[src/rtl/reorder_buffer.sv]
// Circular reorder buffer: in-order retirement of renamed instructions, frees the
// previous physical mapping on commit and flushes everything when a mispredict retires.
module reorder_buffer #(
  parameter int unsigned DEPTH        = 8,
  parameter int unsigned REG_ADDR_LEN = 5,
  parameter int unsigned IDX_LEN      = $clog2(DEPTH)
) (
  input  logic                    clk,
  input  logic                    reset_n,
  input  logic                    dispatch_valid,
  input  logic [REG_ADDR_LEN-1:0] dispatch_arch_dest,
  input  logic [REG_ADDR_LEN-1:0] dispatch_phys_dest,
  input  logic [REG_ADDR_LEN-1:0] dispatch_phys_dest_old,
  output logic                    dispatch_ready,
  output logic [IDX_LEN-1:0]      dispatch_rob_idx,
  input  logic                    cdb_valid,
  input  logic [IDX_LEN-1:0]      cdb_rob_idx,
  input  logic                    cdb_mispredict,
  output logic                    commit_flag,
  output logic [REG_ADDR_LEN-1:0] commit_arch_dest,
  output logic [REG_ADDR_LEN-1:0] commit_phys_reg,
  output logic                    flush_flag,
  output logic [IDX_LEN:0]        count
);

  logic [DEPTH-1:0]        valid_q, valid_d;
  logic [DEPTH-1:0]        done_q, done_d;
  logic [DEPTH-1:0]        mispred_q, mispred_d;
  logic [REG_ADDR_LEN-1:0] arch_q [DEPTH];
  logic [REG_ADDR_LEN-1:0] phys_q [DEPTH];
  logic [REG_ADDR_LEN-1:0] old_q  [DEPTH];

  logic [IDX_LEN-1:0] head_q, head_d;
  logic [IDX_LEN-1:0] tail_q, tail_d;
  logic [IDX_LEN:0]   count_q, count_d;
  logic               accept;

  // Outputs depend on registered state only; commit fields read zero when idle.
  always_comb begin
    dispatch_ready   = count_q < (IDX_LEN+1)'(DEPTH);
    dispatch_rob_idx = tail_q;
    count            = count_q;
    commit_flag      = valid_q[head_q] & done_q[head_q];
    flush_flag       = commit_flag & mispred_q[head_q];
    commit_arch_dest = commit_flag ? arch_q[head_q] : '0;
    commit_phys_reg  = commit_flag ? old_q[head_q] : '0;
  end

  assign accept = dispatch_valid & dispatch_ready;

  always_comb begin
    valid_d   = valid_q;
    done_d    = done_q;
    mispred_d = mispred_q;
    head_d    = head_q;
    tail_d    = tail_q;
    count_d   = count_q + {{IDX_LEN{1'b0}}, accept} - {{IDX_LEN{1'b0}}, commit_flag};

    if (cdb_valid && valid_q[cdb_rob_idx]) begin
      done_d[cdb_rob_idx]    = 1'b1;
      mispred_d[cdb_rob_idx] = cdb_mispredict;
    end

    if (accept) begin
      valid_d[tail_q]   = 1'b1;
      done_d[tail_q]    = 1'b0;
      mispred_d[tail_q] = 1'b0;
      tail_d            = tail_q + IDX_LEN'(1);
    end

    if (commit_flag) begin
      valid_d[head_q]   = 1'b0;
      done_d[head_q]    = 1'b0;
      mispred_d[head_q] = 1'b0;
      head_d            = head_q + IDX_LEN'(1);
    end

    // A retiring mispredict overrides every other same-cycle update.
    if (flush_flag) begin
      valid_d   = '0;
      done_d    = '0;
      mispred_d = '0;
      head_d    = '0;
      tail_d    = '0;
      count_d   = '0;
    end
  end

  always_ff @(posedge clk or negedge reset_n) begin
    if (!reset_n) begin
      valid_q   <= '0;
      done_q    <= '0;
      mispred_q <= '0;
      head_q    <= '0;
      tail_q    <= '0;
      count_q   <= '0;
    end else begin
      valid_q   <= valid_d;
      done_q    <= done_d;
      mispred_q <= mispred_d;
      head_q    <= head_d;
      tail_q    <= tail_d;
      count_q   <= count_d;
    end
  end

  always_ff @(posedge clk or negedge reset_n) begin
    if (!reset_n) begin
      for (int unsigned i = 0; i < DEPTH; i++) begin
        arch_q[i] <= '0;
        phys_q[i] <= '0;
        old_q[i]  <= '0;
      end
    end else if (accept && !flush_flag) begin
      arch_q[tail_q] <= dispatch_arch_dest;
      phys_q[tail_q] <= dispatch_phys_dest;
      old_q[tail_q]  <= dispatch_phys_dest_old;
    end
  end

endmodule

[config.mk]
export PLATFORM = asap7
export DESIGN_NAME = reorder_buffer
export DESIGN_NICKNAME = d
export VERILOG_FILES = /design/src/rtl/reorder_buffer.sv
export SDC_FILE = /design/constraint.sdc
export NUM_CORES = 1
export LEC_CHECK = 0
export BUFFER_PORTS_ARGS = -buffer_cell BUFx4_ASAP7_75t_R
export CORE_MARGIN = 1.2
export CORE_UTILIZATION = 53
export CORNER = BC
export CTS_CLUSTER_SIZE = 20
export DETAILED_ROUTE_END_ITERATION = 7
export PLACE_DENSITY = 0.73
export SYNTH_ARGS = -nofsm -noshare
export SYNTH_HDL_FRONTEND = slang
export SYNTH_SLANG_ARGS = --single-unit
[constraint.sdc]
# times in ps, capacitances in fF
create_clock -name clk -period 350 [get_ports clk]
set_input_delay 17.5 -clock clk [delete_from_list [all_inputs] [get_ports clk]]
set_output_delay 17.5 -clock clk [all_outputs]
set_load 1 [all_outputs]
== Word level (Yosys, flattened, before mapping) ==
Index checks and enable logic that the tools add are counted.
Storage, ports and cells
  register bits after elaboration: 114
  input bits: 23
  output and inout port bits: 20
  word-level logic and storage cells: 102
Operators by class
  $add $sub $neg: 4
  magnitude comparators: 10
  mux-type cells: 43
  bitwise logic cells: 14
  reduce and logical (&&, ||, !) cells: 9
Operators by type and width (count)
  8-bit two-way mux: 11
  40-bit bitwise mux: 2
  8-bit AND: 5
  5-bit two-way mux: 7
  5-bit binary-select mux with 3-bit select: 2
  8-bit inverter: 2
  8-bit bitwise OR: 2
  5-bit demux with 3-bit select: 1
  1-bit binary-select mux with 3-bit select: 4
  3-bit by 4-bit < comparator with 1-bit output, second input constant: 3
  3-bit two-way mux: 4
  1-bit demux with 3-bit select: 3
  3-bit by 1-bit greater-or-equal comparator with 1-bit output, second input constant: 3
  8-bit bitwise mux: 1
  4-bit greater-or-equal comparator, second input constant: 2
  3-bit inverter with 4-bit output: 2
  1-bit two-way mux: 7
  3-bit by 1-bit adder with 3-bit output, second input constant: 2
  1-bit logical AND: 6
  4-bit by 1-bit adder with 4-bit output: 1
  4-bit by 1-bit < comparator with 1-bit output, second input constant: 1
  4-bit < comparator, second input constant: 1
  4-bit two-way mux: 1
  2-bit nonzero test: 2
  other kinds (3): 5

== Depth between registers and ports, before layout ==
Gate-level depths: netlist of the first run.
  word-level depth: 11
  mapped depth: 12
  gate-level depth less buffers: 9

== Worst setup path before layout of the first run ==
No wires, ideal clock.
  path type: register to register
  from: register head_q[1]
  to: register count_q[2] (netlist: count[2])
  setup time: 14.6 ps
  data arrival time: 258.8 ps
  data required time: 335.4 ps
  slack: 76.6 ps
  stages on the path, launching flop included: 13
  path buffers: 4
  clock period less this slack: 273.4 ps
  cells stage by stage: DFFASRHQNx1 > BUFx6f > BUFx12f > NAND2x1 > OA211x2 > OR3x1 > AND4x1 > BUFx3 > BUFx2 > AND2x2 > FAx1 > XNOR2x2 > AND2x2
On the way
  longest elaborated chain between the ends: 5
  elaborated cells between the ends (all ways): 10
  those cells by class: 1 x add/sub; 7 x mux; 2 x bitwise
Ends and longest elaborated chain
  from (decl): RTL line 33  | logic [IDX_LEN-1:0] head_q, head_d;
  from (signal assigned): RTL line 94  | head_q <= '0;
  from (signal assigned): RTL line 101  | head_q <= head_d;
  1-bit binary-select mux with 3-bit select: RTL line 43  | commit_flag = valid_q[head_q] & done_q[head_q];
  1-bit two-way mux (implied by the code): RTL line 43
  1-bit AND *: RTL line 43
  via commit_flag: RTL line 19  | output logic commit_flag,
  4-bit by 1-bit subtractor with 4-bit output or 1-bit AND (tied branches): RTL line 57, 44
  4-bit two-way mux *: RTL line 79  | if (flush_flag) begin
  via count_d[2]: RTL line 35  | logic [IDX_LEN:0] count_q, count_d;
  to (signal assigned): RTL line 103  | count_q <= count_d;
  to (decl): RTL line 35
The timed path passes the listed nets; every way through them passes the cells marked *. The select of a mux whose other input is x is not followed.
A chain may end at the register's enable or synchronous reset.

== Final worst setup path of the first run ==
  from: register head_q[1]
  to: output flush_flag
On the way
  longest elaborated chain between the ends: 4
  elaborated cells between the ends (all ways): 8
  those cells by class: 6 x mux; 2 x bitwise
Ends and longest elaborated chain
  1-bit binary-select mux with 3-bit select: RTL line 43
  1-bit two-way mux (implied by the code): RTL line 43
  1-bit AND: RTL line 43
  1-bit AND *: RTL line 44  | flush_flag = commit_flag & mispred_q[head_q];
  to (decl): RTL line 22  | output logic flush_flag,
Mark *: on every way between the ends. The rest lies on a longest branch, timed or not. The select of a mux whose other input is x is not followed.

==> metrics.cfg, run 1 <==
[run_status]
status = complete, no violations

[pwr]
comb_power_share_pct = 50.6
ir_worst_vdd_mv = 7.446
p_seq_share_pct = 31.7
p_sw_share_pct = 36.88
power.switching_w = 0.001189
p_int_w = 0.002034
clkPwrFrac_pct = 17.6
p_leak_nw = 58.76
cellPowerDensity_nw_per_um2 = 28620

[synthesis]
synthSimpleGateAreaFrac_pct = 22.15
synth_comb_area_leader = compound AO/OA/AOI/OAI gates
synth_commonest_cells = NAND2x1 (117), DFFASRHQNx1 (114), INVx1 (75), OA21x2 (67), OA211x2 (57)
synth_top_area_share_pct = 45.82
synth_xor_area_share_pct = 1.020
netlist-cell-type-count = 39
async_reset_ff_share_pct = 100.0
yosysTopAreaCell = DFFASRHQNx1
yosysMostFrequentCell = NAND2x1
synth-main-ff-cell = DFFASRHQNx1
yosysWarnings = 1
synthTopCellsByArea = DFFASRHQNx1 (46%), NAND2x1 (11%), OA21x2 (7.2%)
synthesis.area_um2 = 94.32
avgSynthCellArea_um2 = 0.1406
ys_seq_area_share_pct = 45.82
synthAdderAreaFrac_pct = 0.2164
ys_ff_latch = 114
synth-compound-area-share_pct = 23.03
syn_inst = 671

[critical_path]
required_ps = 333
cp.arrival_ps = 316
crit_chain = BUFx3 -> BUFx6f -> NAND2x1 -> OA211x2 -> OR3x1 -> AND5x2 -> NAND2x2 -> INVx4 -> BUFx4
cp-end-kind = output pin
critPathLaunchType = flop
cpPeakStageDelay_ps = 50
slowest_stage = DFFASRHQNx1
path_class = flop to output pin
crit_fanout = 13

[floorplanning]
die_h_um = 15.74
io_pins = 43
rows = 48
start_util_pct = 54.78
coreArea_um2 = 172.2
die_area_um2 = 247.7
die_w_um = 15.74

[sta]
fin_ws_ps = 16.81
fin_setup_tns_ps = 0
final-hold-violation-count = 0
worstMarginPinSlew_ps = 157.6
fmax_ghz = 3.001
finalCritPeriodShare_pct = 95.20
rsz0062_at_grt = no
relSlewSlack_pct = 50.76
finalCriticalPeriod_ps = 333.2
drv_slew = 0
skew_ps = 3.489
setup_violations = 0

[clock_tree]
cts.clk_slew.worst_paths_ps = 11
cts_root_buf = BUFx4
numCtsBuffers = 17
cts_tree = done
cts-root-to-sink-buffers = 2
numClockSinks = 114
htreeDepth = 4
clk_latency_ps = 62

[final_layout]
fin_cells = 962
drive_above_1_share_pct = 33.26
syn2layout_area_growth_pct = 19.38
fillers = 918
nNetsFinal = 877
n_antenna_cell = 0
post-route-util_pct = 65.40

[placement]
io_buffers = 37
place_congestion = 0.5614
hpwl_um = 1331
place_ws_ps = 39.13
dpl.cell_count = 887

[detailed_routing]
wl_m3_um = 1091
drc_errors = 0
ant_nets = 0
m4RoutedLength_um = 234
first_iter_violations = 244
wl_m2_um = 720
vias = 6975
routed_via_density = 7.251
routed_wl_um = 2071
dr.pass1.iters = 3
post_drt_wl_per_cell_um = 2.153

[grt]
grt_max_degree = 115
grt_pass1_vias = 6235
grt_first_pass_wirelength_um = 3251
overflow = 0
grtUsageTotal_pct = 10.37

[min_path]
min_path_type = input pin to flop

[job]
cap_violations = 0

-- kinds of logic after synthesis --
group,after synthesis
flops,114
compound gates,201
other cells,1
simple gates,227
fa+ha+maj,1
xor+xnor,6
buf+inv,121
-- metrics by stage --
stage	power (W)	hold slack (ps)	cell area (µm²)
2_1_floorplan	0.002390	0.5965	99.26
3_3_place_gp	0.002597	39.66	103.4
3_5_place_dp	0.002620	40.67	103.4
4_1_cts	0.003209	2.917	111.5
5_1_grt	0.003325	2.667	112.6
6_report	0.003223	4.262	112.6
-- power groups by stage --
stage	clock, W	sequential (W)	combinational (W)
3_3_place_gp	0	0.00104	0.00156
3_5_place_dp	0	0.00105	0.00157
4_1_cts	0.000570	0.00103	0.00161
5_1_grt	0.000588	0.00104	0.00170
6_report	0.000568	0.00102	0.00163
2_1_floorplan	0	0.00100	0.00139
-- cell type report --
class,instances,area [µm²],share of cell area [%]
timing repair buffer,93,8.908,7.911
clock buffer,19,3.776,3.354
clock inverter,13,1.618,1.437
tap,96,2.799,2.486
multi-input combinational,436,43.87,38.96
inverter,77,3.426,3.043
sequential,114,43.22,38.38
tie,114,4.986,4.428
-- flip-flops by register name (all words and copies together) (netlist names) --
name	cells
mispred_q	8
old_q	40
dispatch_rob_idx	3
valid_q	8
done_q	8
head_q	3
count	4
arch_q	40
-- routing by layer --
| metal | GRT usage (%) | share of wire [%] | vias up |
|---|---|---|---|
| M1 | - | - | 2520 |
| M2 | 23.69 | 35 | 3933 |
| M3 | 22.07 | 53 | 485 |
| M4 | 2.848 | 11 | 37 |
| M5 | 1.755 | 1.2 | 0 |
| M6 | 0 | 0 | 0 |
| M7 | 0 | 0 | - |
-- what timing repair did --
item                                    4_1_cts  5_1_grt
endpoints found under the setup margin        1       10
gates resized for setup                       0        0
hold buffers                                 33        3
gates cloned                                  1        0
endpoints found under the hold margin       102       21
pin swaps                                     1        0
setup buffers                                 2        2
-- cells in the final DEF, fill, tap and decap left out, types with 2 or more instances in the layout --
cell,instances
BUFx6f,5
INVx3,4
INVx1,75
INVx5,5
INVx4,3
BUFx3,13
BUFx4,38
NOR2x1,15
TIEHIx1,114
OA21x2,67
AOI211x1,5
AND2x2,19
AO221x1,5
AND4x1,5
BUFx10,16
XOR2x2,2
NAND3x1,3
AO21x1,52
AO211x2,2
CKINVDCx5p33,2
NAND2x1,118
OR2x2,4
OAI21x1,6
OA211x2,57
DFFASRHQNx1,114
BUFx16f,2
XNOR2x2,4
BUFx2,36
OR4x1,9
OR3x1,19
AOI21x1,5
AND3x1,29
-- final timing paths --
path	slack, ps	start	depth (start not counted)	to
max reg2reg	58	head_q[1]$_DFFE_PN0P_	10	old_q[33]$_DFFE_PN0P_
min	4	cdb_rob_idx[0]	3	done_q[7]$_DFF_PN0_
max	17	head_q[1]$_DFFE_PN0P_	9	flush_flag
min reg2reg	41	valid_q[3]$_DFF_PN0_	1	valid_q[3]$_DFF_PN0_
min in group asynchronous	4	reset_n	5	count[2]$_DFF_PN0_
max in group asynchronous	262	reset_n	6	arch_q[16]$_DFFE_PN0P_
-- worst max-delay path, delay by kind of cell (launching register included) --
kind | cells | cell delay [ps]
simple gates | 4 | 91
compound gates | 1 | 26
flops | 1 | 50
buf+inv | 4 | 80
Power figures use the tool's default switching activity.
==> run 2, diff against run 1 <==
--- a/config.mk
+++ b/config.mk
@@ -12,6 +12,7 @@
 export CTS_CLUSTER_SIZE = 20
 export DETAILED_ROUTE_END_ITERATION = 7
 export PLACE_DENSITY = 0.73
+export SLEW_MARGIN = 40
 export SYNTH_ARGS = -nofsm -noshare
 export SYNTH_HDL_FRONTEND = slang
 export SYNTH_SLANG_ARGS = --single-unit
==> constraint.sdc (replaced) <==
# times in ps, capacitances in fF
create_clock -name clk -period 350 [get_ports clk]
set_input_delay 17.5 -clock clk [delete_from_list [all_inputs] [get_ports clk]]
set_output_delay 17.5 -clock clk [all_outputs]
set_load 0.5 [all_outputs]
==> metrics.cfg, run 2 (synthesis results as in run 1) <==
[sta]
drv_slew = 0
fin_setup_tns_ps = 0
skew_ps = 3.454
worstMarginPinSlew_ps = 160.8
setup_violations = 0
fmax_ghz = 3.014
relSlewSlack_pct = 49.76
finalCritPeriodShare_pct = 94.78
final-hold-violation-count = 0
rsz0062_at_grt = no
finalCriticalPeriod_ps = 331.7

[placement]
place_congestion = 0.5614
dpl_cell_area_um2 = 104.1
dpl.cell_count = 889
hpwl_um = 1359
io_buffers = 37

[detailed_routing]
m4RoutedLength_um = 241
ant_nets = 0
routed_via_density = 7.213
drc_errors = 0
post_drt_wl_per_cell_um = 2.171
wl_m2_um = 719
wl_m3_um = 1089
first_iter_violations = 187
dr.pass1.iters = 4
vias = 6946
routed_wl_um = 2091

[final_layout]
top_regs = arch_q: 40 flops, old_q: 40 flops
final_cell_area_um2 = 112.7
fin_cells = 963
drive_above_1_share_pct = 33.33
post-route-util_pct = 65.45
nNetsFinal = 878
fillers = 900
final_cell_mix = NAND2x1 (118), DFFASRHQNx1 (114), TIEHIx1 (114)
n_antenna_cell = 0
syn2layout_area_growth_pct = 19.46
layout_commonest_cell = NAND2x1

[floorplanning]
start_util_pct = 54.78
coreArea_um2 = 172.2
die_h_um = 15.74
rows = 48
die_w_um = 15.74
die_area_um2 = 247.7
io_pins = 43

[clock_tree]
cts_tree = done
numCtsBuffers = 17
htreeDepth = 4
cts-root-to-sink-buffers = 2
clk_latency_ps = 61
cts.clk_slew.worst_paths_ps = 11
numClockSinks = 114
post_cts_resize_count = 0
cts_root_buf = BUFx4

[grt]
grtUsageTotal_pct = 10.46
grt_max_degree = 62
overflow = 0
grt_pass1_vias = 6292
grt_first_pass_wirelength_um = 3254

[critical_path]
crit_fanout = 20
path_class = flop to output pin
critPathLaunchType = flop
cp-end-kind = output pin
required_ps = 333
cp.arrival_ps = 314

[run_status]
status = complete, no violations

[pwr]
p_leak_nw = 59.27
ir_worst_vdd_mv = 7.583
total_power_w = 0.003252
cellPowerDensity_nw_per_um2 = 28860

[job]
cap_violations = 0

[min_path]
min_path_type = input pin to asynchronous set/reset pin

-- run 2: changes by cell type in the layout (fill, tap and decap cells not counted), sizes merged --
cell | previous run | this run
CKINVDC | 2 | 0
BUF | 112 | 117
INV | 88 | 86
-- run 2: cell type report --
class / count / area [µm²] / area share, %
Inverter: 77 / 3.426 / 3.041
Timing Repair Buffer: 94 / 9.040 / 8.023
Clock inverter: 9 / 0.7873 / 0.6988
Tie cell: 114 / 4.986 / 4.425
Multi-Input combinational cell: 436 / 43.87 / 38.94
Sequential cell: 114 / 43.22 / 38.35
Clock buffer: 23 / 4.549 / 4.037
Tap cell: 96 / 2.799 / 2.484
-- run 2: worst max-delay path, cell delays in order, from the launching register on --
cell and delay [ps]:
DFFASRHQNx1 50, BUFx3 21, BUFx6f 14, NAND2x1 6, OA211x2 26, OR3x1 25
AND4x1 17, BUFx3 28, OA211x2 40, BUFx4 20
-- run 2: timing repair --
action	4_1_cts	5_1_grt
setup buffers	2	2
pin swaps	1	0
gates cloned	1	0
setup endpoints to repair	1	10
endpoints found under the hold margin	128	0
hold buffers	37	0
-- run 2: power by group --
part | switching [W] | leakage [nW] | internal, W | total (W)
clock network | 0.000225 | 4.90 | 0.000378 | 0.000603
registers | 0.000192 | 13.5 | 0.000832 | 0.00102
logic | 0.000747 | 40.8 | 0.000879 | 0.00163
total | 0.00116 | 59.3 | 0.00209 | 0.00325
-- run 2: per-layer routing --
layer  share of wire [%]  GRT usage (%)
M2                    34          23.52
M3                    52          22.33
M4                    12          3.070
M5                   1.9          1.871
M6                     0              0
M7                     0              0
-- run 2: stage by stage --
step | setup WS (ps) | hold WS (ps)
after CTS | 4.074 | 3.990
after global placement | 41.32 | 39.66
final | 18.27 | 5.322
after detailed placement | 38.73 | 31.02
after floorplan | 77.69 | 0.5965
after global routing | 9.878 | 4.213
-- run 2: worst paths after layout --
kind,startpoint,end,slack [ps],cells after the start
setup / recovery,head_q[1]$_DFFE_PN0P_,commit_arch_dest[1],18,9
hold / removal,reset_n,count[3]$_DFF_PN0_,5,5
setup reg to reg,head_q[2]$_DFFE_PN0P_,old_q[27]$_DFFE_PN0P_,58,8
hold reg to reg,valid_q[3]$_DFF_PN0_,valid_q[3]$_DFF_PN0_,41,1
max in group asynchronous,reset_n,old_q[35]$_DFFE_PN0P_,286,5
min in group clk,cdb_valid,done_q[3]$_DFF_PN0_,6,5
==> run 3, diff against run 2 <==
--- a/config.mk
+++ b/config.mk
@@ -6,7 +6,8 @@
 export NUM_CORES = 1
 export LEC_CHECK = 0
 export BUFFER_PORTS_ARGS = -buffer_cell BUFx4_ASAP7_75t_R
-export CORE_MARGIN = 1.2
+export CAP_MARGIN = 25
+export CORE_MARGIN = 1
 export CORE_UTILIZATION = 53
 export CORNER = BC
 export CTS_CLUSTER_SIZE = 20
==> constraint.sdc (replaced) <==
# times in ps, capacitances in fF
create_clock -name clk -period 410 [get_ports clk]
set_input_delay 20.5 -clock clk [delete_from_list [all_inputs] [get_ports clk]]
set_output_delay 20.5 -clock clk [all_outputs]
set_load 0.5 [all_outputs]
==> metrics.cfg, run 3 (synthesis results as in run 1) <==
[job]
cap_violations = 0

[sta]
finalCriticalPeriod_ps = 387.1
rsz0062_at_grt = no
skew_ps = 3.729
drv_slew = 0
relSlewSlack_pct = 52.93
whs_ps = 0.7884
setup_violations = 0
worstMarginPinSlew_ps = 150.6
fin_setup_tns_ps = 0
fmax_ghz = 2.583
finalCritPeriodShare_pct = 94.41
final-hold-violation-count = 0
fin_ws_ps = 22.91

[detailed_routing]
dr.pass1.iters = 4
m4RoutedLength_um = 219
highest_layer = M5
ant_nets = 0
routed_wl_um = 2002
wl_m2_um = 704
first_iter_violations = 198
post_drt_wl_per_cell_um = 2.094
routed_via_density = 7.179
drc_errors = 0
vias = 6863
wl_m3_um = 1032

[grt]
grt_max_degree = 60
grt_pass1_vias = 6281
overflow = 0
grt_first_pass_wirelength_um = 3180
grtUsageTotal_pct = 10.74

[final_layout]
drive_above_1_share_pct = 32.75
top_regs = arch_q: 40 flops, old_q: 40 flops
layout_commonest_cell = NAND2x1
n_antenna_cell = 0
syn2layout_area_growth_pct = 18.43
final_cell_mix = NAND2x1 (117), DFFASRHQNx1 (114), TIEHIx1 (114)
post-route-util_pct = 63.56
nNetsFinal = 869
final_cell_area_um2 = 111.7

[pwr]
cellPowerDensity_nw_per_um2 = 24630
power.switching_w = 0.0009793
clkPwrFrac_pct = 19.0
p_sw_share_pct = 35.60
p_leak_nw = 57.80
ir_worst_vdd_mv = 7.934
p_int_w = 0.001771
p_seq_share_pct = 32.2
comb_power_share_pct = 48.7

[critical_path]
cp.arrival_ps = 367
path_class = flop to output pin
crit_fanout = 30
critPathBufInv = 3
crit_chain = INVx1 -> AO211x2 -> AO32x1 -> NAND3x2 -> NAND2x2 -> INVx4 -> BUFx4
critPathLaunchType = flop
cp-end-kind = output pin
required_ps = 390
path_delay_family = buffers and inverters
cpPeakStageDelay_ps = 78
slowest_stage = DFFASRHQNx1

[floorplanning]
io_pins = 43
die_area_um2 = 235.3
coreArea_um2 = 175.7
die_w_um = 15.34
rows = 49
start_util_pct = 53.67
die_h_um = 15.34

[clock_tree]
cts_root_buf = BUFx4
htreeDepth = 4
post_cts_resize_count = 0
numClockSinks = 114
cts_tree = done
cts.clk_slew.worst_paths_ps = 11
clk_latency_ps = 62
numCtsBuffers = 17
cts-root-to-sink-buffers = 2

[run_status]
status = complete, no violations

[min_path]
min_path_type = input pin to flop

[placement]
place_ws_ps = 73.35
place_congestion = 0.6153
io_buffers = 37
hpwl_um = 1301
dpl_cell_area_um2 = 103.6

run 3: tightest hold or removal path, delay by kind of cell:
kind	cells	cell delay, ps
buf+inv	1	18
compound gates	1	8
simple gates	2	26
run 3: layout make-up:
cell class / count / area (µm²)
Fill cell: 903 / 64.05
Clock buffer: 23 / 4.651
Tap cell: 98 / 2.858
Timing Repair Buffer: 86 / 7.990
Clock inverter: 9 / 0.7873
Inverter: 77 / 3.426
Sequential cell: 114 / 43.22
Multi-Input combinational cell: 435 / 43.78
Tie cell: 114 / 4.986
run 3: path summary, 6_finish.rpt:
kind	endpoint	start	cells after the start	slack, ps
setup reg to reg	mispred_q[2]$_DFF_PN0_	head_q[0]$_DFFE_PN0P_	8	67
hold reg to reg	valid_q[3]$_DFF_PN0_	valid_q[3]$_DFF_PN0_	1	41
hold / removal	done_q[4]$_DFF_PN0_	cdb_rob_idx[2]	4	0.8
max in group asynchronous	arch_q[5]$_DFFE_PN0P_	reset_n	6	330
min in group asynchronous	count[3]$_DFF_PN0_	reset_n	5	5
setup / recovery	flush_flag	head_q[0]$_DFFE_PN0P_	7	23
run 3: routing by layer:
metal  track usage (%)  vias up
M1                   -     2503
M2               25.02     3838
M3               22.37      470
M4               2.624       52
M5               2.409        0
M6                   0        0
M7                   0        -
run 3: timing repair:
action	CTS	global route
setup buffers	0	0
endpoints found under the hold margin	118	2
hold buffers	36	1
run 3: power by group through the flow:
| stage | Clock (W) | Sequential [W] | Combinational [W] |
|---|---|---|---|
| global placement | 0 | 0.000891 | 0.00131 |
| CTS | 0.000526 | 0.000887 | 0.00134 |
| detailed placement | 0 | 0.000894 | 0.00132 |
| floorplan | 0 | 0.000855 | 0.00118 |
| global route | 0.000541 | 0.000898 | 0.00140 |
| finish | 0.000523 | 0.000887 | 0.00134 |
run 3: metrics by stage:
step / power [W] / std cells
2_1_floorplan: 0.002031 / 784
3_3_place_gp: 0.002197 / 885
3_5_place_dp: 0.002216 / 887
4_1_cts: 0.002750 / 955
5_1_grt: 0.002835 / 956
6_report: 0.002751 / 956
